**config.mk**
```make
export PLATFORM = asap7
export DESIGN_NAME = rx_substate_supervisor
export DESIGN_NICKNAME = d
export VERILOG_FILES = /design/src/rtl/rx_substate_supervisor.sv
export SDC_FILE = /design/constraint.sdc
export NUM_CORES = 1
export LEC_CHECK = 0
export BUFFER_PORTS_ARGS = -buffer_cell BUFx2_ASAP7_75t_R
export CORE_MARGIN = 1
export CORE_UTILIZATION = 50
export CORNER = WC
export DETAILED_ROUTE_END_ITERATION = 10
export PLACE_DENSITY = 0.71
export REMOVE_ABC_BUFFERS = 1
export SETUP_SLACK_MARGIN = 50.0
export SLEW_MARGIN = 0
export SYNTH_ARGS = -nofsm -noshare
export SYNTH_HDL_FRONTEND = slang
export SYNTH_SLANG_ARGS = --single-unit
```
**constraint.sdc**
```tcl
# times in ps, capacitances in fF
create_clock -name clk -period 1095 [get_ports clk]
set_input_delay 109.5 -clock clk [delete_from_list [all_inputs] [get_ports clk]]
set_output_delay 109.5 -clock clk [all_outputs]
set_load 0.5 [all_outputs]
```
**src/rtl/rx_substate_supervisor.sv**
```systemverilog
// rtl/rx_substate_supervisor.sv - per-substate receive supervisor for the LTSSM
// Arms lane OS checkers, times the substate, and reports success, failure or next substate.
module rx_substate_supervisor #(
  parameter int MAXLANES   = 16,
  parameter int CYC_PER_MS = 250000,
  parameter int MAX_RETRY  = 2
) (
  input  logic                clk,
  input  logic                reset,
  input  logic [4:0]          substate,
  input  logic [MAXLANES-1:0] activeLanes,
  input  logic [MAXLANES-1:0] laneOsDone,
  input  logic                rxIdleExit,
  input  logic                exitToIdle,
  input  logic [2:0]          trainToGen,
  output logic                finish,
  output logic [4:0]          exitTo,
  output logic                failed,
  output logic                busy,
  output logic [MAXLANES-1:0] resetOsCheckers,
  output logic                disableDescrambler
);

  localparam int TMAX = 48 * CYC_PER_MS;
  localparam int TW   = $clog2(TMAX + 1);
  localparam int RW   = ($clog2(MAX_RETRY + 1) < 1) ? 1 : $clog2(MAX_RETRY + 1);

  localparam logic [4:0] SUB_DETECT_QUIET  = 5'd0;
  localparam logic [4:0] SUB_L0            = 5'd10;
  localparam logic [4:0] SUB_RCVR_LOCK     = 5'd11;
  localparam logic [4:0] SUB_SPEED         = 5'd13;
  localparam logic [4:0] SUB_PHASE3        = 5'd17;
  localparam logic [4:0] SUB_RECOVERY_IDLE = 5'd18;
  localparam logic [4:0] SUB_MAX           = 5'd18;
  localparam logic [4:0] LAST_NONE         = 5'h1F;

  typedef enum logic [1:0] {IDLE, ARM, COUNT, DONE} state_t;
  typedef enum logic [1:0] {RULE_QUIET, RULE_ACTIVE, RULE_SPEED, RULE_LANES} rule_t;

  state_t           state;
  rule_t            rule;
  logic [4:0]       curSub;
  logic [4:0]       lastDone;
  logic [TW-1:0]    timer;
  logic [TW-1:0]    limit;
  logic [RW-1:0]    retryCnt;

  logic             laneOk;
  logic             timeout;
  logic             success;
  logic             canRetry;
  logic [4:0]       successExit;

  function automatic int msOf(input logic [4:0] s);
    case (s)
      5'd0:                                msOf = 12;
      5'd1:                                msOf = 0;
      5'd2, 5'd4, 5'd5, 5'd7, 5'd8,
      5'd14, 5'd15, 5'd16, 5'd17:          msOf = 24;
      5'd3, 5'd11, 5'd12:                  msOf = 48;
      5'd6, 5'd9, 5'd10, 5'd18:            msOf = 2;
      5'd13:                               msOf = 1;
      default:                             msOf = 0;
    endcase
  endfunction

  function automatic logic [TW-1:0] limitOf(input logic [4:0] s);
    limitOf = TW'(msOf(s) * CYC_PER_MS);
  endfunction

  function automatic rule_t ruleOf(input logic [4:0] s);
    case (s)
      5'd0:    ruleOf = RULE_QUIET;
      5'd1:    ruleOf = RULE_ACTIVE;
      5'd13:   ruleOf = RULE_SPEED;
      default: ruleOf = RULE_LANES;
    endcase
  endfunction

  always_comb begin
    laneOk   = ((laneOsDone & activeLanes) == activeLanes) && (activeLanes != '0);
    timeout  = (timer == limit);
    canRetry = (curSub == SUB_RCVR_LOCK) && (retryCnt < RW'(MAX_RETRY));
    case (rule)
      RULE_QUIET:  success = rxIdleExit || timeout;
      RULE_ACTIVE: success = 1'b1;
      RULE_SPEED:  success = laneOk && timeout;
      default:     success = laneOk;
    endcase
    if (exitToIdle)
      successExit = SUB_RECOVERY_IDLE;
    else if (curSub == SUB_PHASE3)
      successExit = SUB_RCVR_LOCK;
    else if (curSub == SUB_RECOVERY_IDLE)
      successExit = SUB_L0;
    else if ((curSub == SUB_SPEED) && (trainToGen != 3'd3))
      successExit = SUB_RCVR_LOCK;
    else
      successExit = curSub + 5'd1;
  end

  always_ff @(posedge clk or negedge reset) begin
    if (!reset) begin
      state              <= IDLE;
      rule               <= RULE_LANES;
      curSub             <= '0;
      lastDone           <= LAST_NONE;
      timer              <= '0;
      limit              <= '0;
      retryCnt           <= '0;
      finish             <= 1'b0;
      exitTo             <= '0;
      failed             <= 1'b0;
      busy               <= 1'b0;
      resetOsCheckers    <= '0;
      disableDescrambler <= 1'b1;
    end else begin
      disableDescrambler <= !((substate == SUB_L0) || (substate == SUB_RECOVERY_IDLE));

      // A new code mid-evaluation restarts from ARM; out-of-range codes just drop back to IDLE.
      if (((state == ARM) || (state == COUNT)) && (substate != curSub)) begin
        retryCnt <= '0;
        timer    <= '0;
        if (substate <= SUB_MAX) begin
          curSub <= substate;
          state  <= ARM;
        end else begin
          busy            <= 1'b0;
          resetOsCheckers <= '0;
          state           <= IDLE;
        end
      end else begin
        case (state)
          IDLE: begin
            if ((substate != lastDone) && (substate <= SUB_MAX)) begin
              curSub <= substate;
              busy   <= 1'b1;
              state  <= ARM;
            end
          end
          ARM: begin
            timer           <= '0;
            limit           <= limitOf(curSub);
            rule            <= ruleOf(curSub);
            resetOsCheckers <= activeLanes;
            busy            <= 1'b1;
            state           <= COUNT;
          end
          COUNT: begin
            if (success) begin
              finish          <= 1'b1;
              exitTo          <= successExit;
              failed          <= 1'b0;
              resetOsCheckers <= '0;
              state           <= DONE;
            end else if (timeout) begin
              if (canRetry) begin
                retryCnt <= retryCnt + RW'(1);
                state    <= ARM;
              end else begin
                finish          <= 1'b1;
                exitTo          <= SUB_DETECT_QUIET;
                failed          <= 1'b1;
                resetOsCheckers <= '0;
                state           <= DONE;
              end
            end else begin
              timer <= timer + TW'(1);
            end
          end
          DONE: begin
            finish          <= 1'b0;
            lastDone        <= substate;
            retryCnt        <= '0;
            resetOsCheckers <= '0;
            busy            <= 1'b0;
            state           <= IDLE;
          end
          default: state <= IDLE;
        endcase
      end
    end
  end

endmodule

```
==> out/metrics.csv, run 1 <==
metric,value,unit
yosys_warnings,1,
initial_utilization,0.517,
maxCapViolCount,0,
grt_pass1_vias,4974,
clk_latency,95,ps
cts_root_buf,BUFx4,
finalWirelength,1.43,mm
cts_resized,0,
first_iter_violations,105,
reg2reg_to,resetOsCheckers[1],
grt_usage,0.0898,
timing.rr.start,timer[11],
synthTopCellsByCount,"INVx1, DFFASRHQNx1, OAI21x1, AO21x1, NAND2x1",
fp.dieH,14.2,um
gr-total-overflow,0,
rsz0062_at_grt,no,
cts_setup_buffers,0,
cp_common_cell,OR5x1,
multiInputGateArea,37.2,um2
r2r_setup_slack,347,ps
skew,6.66,ps
leakage,830,nW
synth_area_leaders,"DFFASRHQNx1, OAI21x1, INVx1, AO21x1, NAND2x1",
hold_violations,0,
numPortBuffers,68,
cp-end-kind,flop,
vdd_drop_max,1.21,mV
fin_crit_sh,0.683,
vias,5209,
crit_path_cell_trace,XOR2x2 -> OR5x1 -> OR5x1 -> OR5x1 -> OA211x2 -> OA31x2 -> NOR2x2 -> OAI21x1,
cts_num_sinks,81,
drcViolationCount,0,
syn_area_per_cell,0.136,um2
p_sw_frac,0.403,
wl_m4,122,um
routedLengthm2,511,um
cts_tree,built,
worstMarginPinSlew,216,ps
first_pass_iters,4,
antenna_left,0,
hold_start,exitToIdle,
r2r_cells,8,
yosysMostFrequentCell,INVx1,
critPathRequiredTime,1183,ps
ys_seq_area_frac,0.411,
crit_fanout,17,
area_growth,14.1,%
nNetsFinal,722,
diodes,0,
synthCells,548,
gp_congestion,0.546,
place_hpwl,1.09,mm
drv_slew,0,
switchingPower,0.114,mW
synth_top_area_share,0.411,
holdPathStages,3,
timing.fmax,1340,MHz
fillers,777,
fin_crit,748,ps
dr_wl_m3,742,um
cts_buffers,9,
cp.depth,8,
yosys.area.top_type,DFFASRHQNx1,
path_clk_slew,37,ps
htreeDepth,3,
cts_buffer_depth,2,
drive_gt1_frac,0.266,
p_seq_frac,0.353,
final.setup.tns,0,ps
cp_slowest_cell,DFFASRHQNx1,
pwr-share-comb,0.469,
ctsHoldBuffers,0,
setup_viol,0,
core_area,144,um2
synth_flop_cell,DFFASRHQNx1,
synthArstFlopShare,1.00,
synth-seq-cells,81,
critPathKind,reg2reg,
grt_max_degree,58,
arrival,835,ps
die_area,202,um2
power.density,3340,nW/um2
die_x,14.2,um
timing.slew.headroom,0.324,
clock_power_share,0.177,
grt_pass1_wl,2.30,mm
holdPathEnd,exitTo[0],
utilization,0.590,
start_kind,flop,
status,completed,
p_int,0.169,mW
cp_top_family,simple AND/OR/NAND/NOR gates,
register_area,30.7,um2
holdCritPathClass,in2reg,
via_per_inst,6.76,
avgRoutedWirePerCell,1.85,um
placement_rows,44,
synth_cell_types,39,
syn_area,74.7,um2
slowest_delay,120,ps
ios,69,
critPathBufInv,0,
-- worst reg2reg max path, stage by stage (launching register included) --
cell         delay [ps]
DFFASRHQNx1         120
XOR2x2               52
OR5x1                72
OR5x1                62
OR5x1               113
OA211x2             118
OA31x2               83
NOR2x2               87
OAI21x1              33
-- cells by family (layout without fill, tap and decap cells) --
logic type / Yosys count / after routing / share of synthesized area
AOI/OAI and AO/OA: 132 / 132 / 0.201
other: 1 / 81 / 0.000586
buffers and inverters: 121 / 176 / 0.0902
DFF: 81 / 81 / 0.411
and+or+nand+nor: 178 / 178 / 0.221
xor gates and xnor gates: 35 / 35 / 0.0756
-- sequential cells by signal, summed over array words and instances (netlist names) --
name                flops
lastDone                5
curSub                  5
limit                  16
disableDescrambler      1
rule                    2
state                   2
retryCnt                2
failed                  1
exitTo                  5
busy                    1
resetOsCheckers        16
timer                  24
finish                  1
-- how the worst max path moves through the flow --
| stage | start | to | slack [ps] |
|---|---|---|---|
| 2_1_floorplan | timer[11] | timer[18] | 412 |
| 3_3_place_gp | timer[11] | resetOsCheckers[5] | 373 |
| 3_5_place_dp | limit[20] | resetOsCheckers[8] | 360 |
| 4_1_cts | limit[20] | resetOsCheckers[1] | 354 |
| 5_1_grt | limit[20] | resetOsCheckers[4] | 327 |
| 6_report | timer[11] | resetOsCheckers[1] | 347 |
-- cell usage in the layout (no fill, tap or decap), types with 18 or more instances in the layout --
cell type     n
AND3x1       20
AO21x1       35
XOR2x2       18
NOR2x1       24
DFFASRHQNx1  81
NAND2x1      34
OR3x1        32
TIEHIx1      81
BUFx2        70
AND2x2       21
INVx1        89
OAI21x1      36
OR4x1        20
OA21x2       18
-- stage by stage --
step	area [um2]	cells	worst slack [ps]	hold WS [ps]	power, mW
2_1_floorplan	75.3	596	412	66.7	0.209
3_3_place_gp	83.1	755	373	81.2	0.233
3_5_place_dp	83.1	755	360	81.8	0.235
4_1_cts	85.2	771	354	44.5	0.285
5_1_grt	85.2	771	327	41.5	0.295
6_report	85.2	771	347	47.0	0.284
-- layer usage --
metal / global-route usage / share of wire
M4: 0.0295 / 0.085
M5: 0.0266 / 0.036
M3: 0.187 / 0.52
M7: 0 / 0
M2: 0.195 / 0.36
M6: 0 / 0
-- final cells by class --
class                   instances  share of cell area
multi-input cells             345               0.436
flip-flops and latches         81               0.361
repair buffers                 71              0.0611
inverters                      89              0.0457
tie cells                      81              0.0416
well taps                      88              0.0301
clock buffers                  14              0.0228
clock inverters                 2             0.00171
-- power by group through the flow --
stage	sequential (mW)	combinational [mW]	clock (mW)
6_report	0.100	0.133	0.0504
5_1_grt	0.102	0.140	0.0531
4_1_cts	0.100	0.133	0.0510
3_5_place_dp	0.102	0.133	0
3_3_place_gp	0.102	0.131	0
2_1_floorplan	0.0981	0.111	0
Power figures use the tool's default switching activity.
==> run 2, diff against run 1 <==
- clock period: 1095 -> 760 ps (I/O delays scaled with it)
==> run 2 against run 1 <==
Net effect: fmax rose by 8.1%; core utilization rose by 0.12 points; critical path depth did not move; clock-buffer cell count fell by 1; clock skew rose by 0.35 ps; final cell count rose by 0.78%; worst hold slack got worse by 30 ps; via count rose by 2.0%; global-route usage rose by 0.10 points; clock power rose by 21%; cell area rose by 0.21%; non-clock buffer count rose by 7; largest power group unchanged.
==> out/metrics.csv, run 2 (synthesized netlist as in run 1, its figures left out) <==
metric,value,unit,change
rsz0062_at_grt,no,,
first_pass_iters,4,,unchanged
vias,5314,,+2.0%
avgRoutedWirePerCell,1.83,um,-1.2%
cts_setup_buffers,0,,unchanged
grt_pass1_vias,5172,,+4.0%
area_growth,14.3,%,
drive_gt1_frac,0.273,,+0.00639
fillers,778,,+0.13%
leakage,830,nW,about the same
grt_max_degree,57,,-1.7%
antenna_left,0,,unchanged
fin_cells,777,,+0.78%
vdd_drop_max,1.46,mV,+21%
numPortBuffers,68,,unchanged
crit_fanout,16,,-1
gp_congestion,0.548,,+0.37%
reg_top3,"timer: 24 flops, limit: 16 flops, resetOsCheckers: 16 flops",,
timing.fmax,1450,MHz,+8.1%
holdCritPathClass,in2reg,,
critPathRequiredTime,822,ps,-361 ps
top_register,timer,,
dp.cells,760,,+0.66%
crit_path_cell_trace,XOR2x2 -> OR5x1 -> OR5x1 -> OR5x1 -> OA211x2 -> OA211x2 -> NAND2x1 -> AND3x1,,
arrival,754,ps,-82 ps
cp-end-kind,flop,,
final.setup.tns,0,ps,unchanged
final_common_cell,INVx1,,
fin_crit,691,ps,-56.2 ps
die_x,14.2,um,unchanged
critPathKind,reg2reg,,
critPathBufInv,0,,unchanged
initial_utilization,0.517,,unchanged
timing.slew.headroom,0.270,,-0.0545
grt_usage,0.0908,,+0.00103
placement_rows,44,,unchanged
cts_root_buf,BUFx4,,
worstMarginPinSlew,234,ps,+17.4 ps
mostFrequentLayoutCells,"INVx1, DFFASRHQNx1, TIEHIx1",,
fin_crit_sh,0.910,,+0.227
via_per_inst,6.84,,+1.2%
start_kind,flop,,
finalWirelength,1.42,mm,-0.42%
cp_slowest_cell,DFFASRHQNx1,,
gr-total-overflow,0,,unchanged
ios,69,,unchanged
htreeDepth,3,,unchanged
cts_buffer_depth,2,,unchanged
drv_slew,0,,unchanged
fp.dieH,14.2,um,unchanged
power.density,4720,nW/um2,+41%
clk_latency,94,ps,-2 ps
cp_common_cell,OR5x1,,
cts_buffers,9,,unchanged
skew,7.01,ps,+0.350 ps
drcViolationCount,0,,unchanged
die_area,202,um2,unchanged
cp_top_family,simple AND/OR/NAND/NOR gates,,
maxCapViolCount,0,,unchanged
largest_reg_flops,24,,unchanged
status,completed,,
diodes,0,,unchanged
path_clk_slew,36,ps,about the same
first_iter_violations,146,,+39%
ctsHoldBuffers,0,,unchanged
place_hpwl,1.10,mm,+1.2%
hold_violations,0,,unchanged
finalPower,0.403,mW,+42%
nNetsFinal,729,,+0.97%
cts_resized,0,,unchanged
setup_viol,0,,unchanged
cts_tree,built,,
slowest_delay,116,ps,-4 ps
core_area,144,um2,unchanged
cts_num_sinks,81,,unchanged
grt_pass1_wl,2.35,mm,+2.1%
-- run 2: worst min-delay path: cells and delay by family --
kind            cells  cell delay [ps]
simple gates        1               26
buf+inv             1               25
compound gates      1               12
-- run 2: report_power, final --
group / leakage, nW / total [mW] / internal (mW) / switching, mW
Combinational: 627 / 0.209 / 0.0967 / 0.112
Sequential: 175 / 0.133 / 0.112 / 0.0212
Clock: 27.8 / 0.0609 / 0.0289 / 0.0320
Total: 830 / 0.403 / 0.237 / 0.165
-- run 2: final timing paths --
kind,from,to,slack [ps],cells after the start
worst max-delay path,limit[20],timer[18],69,8
worst min-delay path,exitToIdle,exitTo[3],17,3
worst max register to register,limit[20],timer[18],69,8
worst min register to register,resetOsCheckers[6],resetOsCheckers[6],82,1
max in group asynchronous,reset,resetOsCheckers[15],542,2
min in group asynchronous,reset,timer[18],22,1
-- run 2: routing by layer --
layer  wire [um]  part of all wire  track usage
M6             0                 0            0
M5            59             0.041       0.0307
M3           716              0.50        0.187
M7             0                 0            0
M4           131             0.092       0.0239
M2           514              0.36        0.202
-- run 2: stage by stage --
step,cell area [um2],hold WS [ps],util,worst slack (ps)
finish,85.3,17.3,0.591,68.5
global route,85.3,12.2,0.591,56.3
global placement,83.4,81.2,0.578,82.4
floorplan,75.3,33.2,-,76.9
CTS,85.1,14.6,0.590,66.6
detailed placement,83.4,82.7,0.578,72.8
-- run 2: layout make-up --
type                       instances  area (um2)  share of cell area
clock buffer                      13        1.52              0.0178
clock inverter                     2       0.146             0.00171
inverter                          89        3.89              0.0456
multi-input combinational        345        37.2               0.436
sequential                        81        30.7               0.360
tap                               88        2.57              0.0301
tie                               81        3.54              0.0415
timing repair buffer              78        5.80              0.0680
==> run 3, diff against run 2 <==
==> constraint.sdc (replaced) <==
# times in ps, capacitances in fF
create_clock -name clk -period 760 [get_ports clk]
set_input_delay 114 -clock clk [delete_from_list [all_inputs] [get_ports clk]]
set_output_delay 114 -clock clk [all_outputs]
set_load 0.5 [all_outputs]
==> run 3 against run 2 <==
Net effect: fmax grew 2.1%; clock-buffer cell count unchanged; sequential power about the same; clock skew rose by 0.20 ps; core utilization increased by 0.061 points; critical path type unchanged; final cell count is 0.13% higher; via count fell by 1.1%; global-route usage is essentially flat; flip-flop and latch count did not move.
==> out/metrics.csv, run 3 (synthesized netlist as in run 1, its figures left out) <==
metric,value,unit,change
status,completed,,
fp.dieH,14.2,um,unchanged
drv_slew,0,,unchanged
cts_buffers,9,,unchanged
p_seq_frac,0.328,,-0.002
cp-end-kind,flop,,
critPathKind,reg2reg,,
cts_buffer_depth,2,,unchanged
leakage,831,nW,+0.14%
gp_congestion,0.533,,-2.6%
switchingPower,0.166,mW,+0.82%
final_common_cell,INVx1,,
diodes,0,,unchanged
drive_gt1_frac,0.274,,+0.00105
area_growth,14.4,%,
fin_cells,778,,+0.13%
power.density,4740,nW/um2,+0.49%
fin_crit,677,ps,-14.5 ps
drcViolationCount,0,,unchanged
mostFrequentLayoutCells,"INVx1, DFFASRHQNx1, TIEHIx1",,
cts_root_buf,BUFx4,,
numPortBuffers,68,,unchanged
largest_reg_flops,24,,unchanged
gr-total-overflow,0,,unchanged
top_register,timer,,
crit_path_cell_trace,XOR2x2 -> OR5x1 -> OR5x1 -> OR5x1 -> OA211x2 -> OA31x2 -> NOR2x2 -> OAI21x1,,
fillers,813,,+4.5%
p_int,0.238,mW,+0.43%
worstMarginPinSlew,225,ps,-9.04 ps
arrival,763,ps,+9 ps
start_kind,flop,,
reg_top3,"timer: 24 flops, limit: 16 flops, resetOsCheckers: 16 flops",,
fin_crit_sh,0.891,,-0.0191
ctsHoldBuffers,0,,unchanged
via_per_inst,6.75,,-1.2%
timing.fmax,1480,MHz,+2.1%
placement_rows,44,,unchanged
maxCapViolCount,0,,unchanged
setup_viol,0,,unchanged
final_area,85.4,um2,+0.10%
die_area,202,um2,unchanged
place_hpwl,1.11,mm,+1.1%
skew,7.21,ps,+0.197 ps
initial_utilization,0.517,,unchanged
final.setup.tns,0,ps,unchanged
cts_tree,built,,
grt_pass1_vias,4933,,-4.6%
finalWirelength,1.44,mm,+1.1%
crit_fanout,17,,+1
cts_resized,0,,unchanged
cp_slowest_cell,DFFASRHQNx1,,
pwr-share-comb,0.509,,-0.010
grt_usage,0.0908,,about the same
rsz0062_at_grt,no,,
critPathRequiredTime,846,ps,+24 ps
clk_latency,95,ps,about the same
first_iter_violations,129,,-12%
slowest_delay,120,ps,+4 ps
cts_num_sinks,81,,unchanged
ios,69,,unchanged
p_sw_frac,0.410,,+0.000938
avgRoutedWirePerCell,1.85,um,+0.92%
vias,5255,,-1.1%
die_x,14.2,um,unchanged
dp.cells,762,,+0.26%
htreeDepth,3,,unchanged
holdCritPathClass,in2async,,
place_area,83.6,um2,+0.17%
timing.slew.headroom,0.298,,+0.0282
path_clk_slew,39,ps,+3 ps
grt_max_degree,52,,-8.8%
cts_setup_buffers,0,,unchanged
vdd_drop_max,1.76,mV,+20%
clock_power_share,0.163,,+0.012
nNetsFinal,729,,unchanged
first_pass_iters,4,,unchanged
grt_pass1_wl,2.33,mm,-0.98%
hold_violations,0,,unchanged
core_area,144,um2,unchanged
cp_common_cell,OR5x1,,
antenna_left,0,,unchanged
-- run 3: changes by cell type in the layout (fill, tap and decap cells not counted) --
cell	delta
BUFx8	-3
BUFx2	+2
BUFx6f	-1
BUFx10	+3
BUFx3	-1
INVx4	+1
-- run 3: final timing paths --
kind / from / endpoint / slack [ps] / cells past startpoint
max in group asynchronous: reset / timer[0] / 546 / 2
hold / removal: reset / limit[13] / 51 / 1
setup / recovery: timer[11] / resetOsCheckers[5] / 83 / 8
setup reg to reg: timer[11] / resetOsCheckers[5] / 83 / 8
hold reg to reg: exitTo[3] / exitTo[3] / 81 / 1
min in group clk: exitToIdle / exitTo[0] / 54 / 3
-- run 3: per-stage QoR --
step | worst slack (ps) | util | power [mW] | hold WS (ps)
floorplan | 76.9 | - | 0.301 | 71.2
global placement | 84.9 | 0.579 | 0.338 | 81.4
detailed placement | 70.0 | 0.579 | 0.341 | 81.9
CTS | 83.9 | 0.592 | 0.407 | 50.5
global route | 58.9 | 0.592 | 0.422 | 47.8
finish | 83.0 | 0.592 | 0.405 | 50.9
-- run 3: area by class of cell --
type / instances / area, um2 / share of cell area
timing repair buffer: 78 / 5.72 / 0.0669
inverter: 89 / 3.89 / 0.0456
tap: 88 / 2.57 / 0.0300
multi-input combinational: 345 / 37.2 / 0.435
clock buffer: 13 / 1.60 / 0.0188
tie: 81 / 3.54 / 0.0415
sequential: 81 / 30.7 / 0.359
clock inverter: 3 / 0.233 / 0.00273
-- run 3: power by group through the flow --
stage | logic (mW) | clock network, mW | registers [mW]
3_5_place_dp | 0.205 | 0 | 0.136
6_report | 0.206 | 0.0661 | 0.133
4_1_cts | 0.206 | 0.0673 | 0.133
5_1_grt | 0.217 | 0.0707 | 0.135
3_3_place_gp | 0.203 | 0 | 0.135
2_1_floorplan | 0.159 | 0 | 0.141
-- run 3: layer usage --
| metal | wire (um) | vias up | global-route usage |
|---|---|---|---|
| M1 | - | 2025 | - |
| M2 | 527 | 2880 | 0.205 |
| M3 | 730 | 290 | 0.184 |
| M4 | 119 | 60 | 0.0231 |
| M5 | 61 | 0 | 0.0312 |
| M6 | 0 | 0 | 0 |
| M7 | 0 | - | 0 |
-- run 3: worst max-delay path: cells and delay by family, from the launching register on --
kind / cells / cell delay (ps)
xor+xnor: 1 / 51
flops: 1 / 120
simple gates: 4 / 297
compound gates: 3 / 195
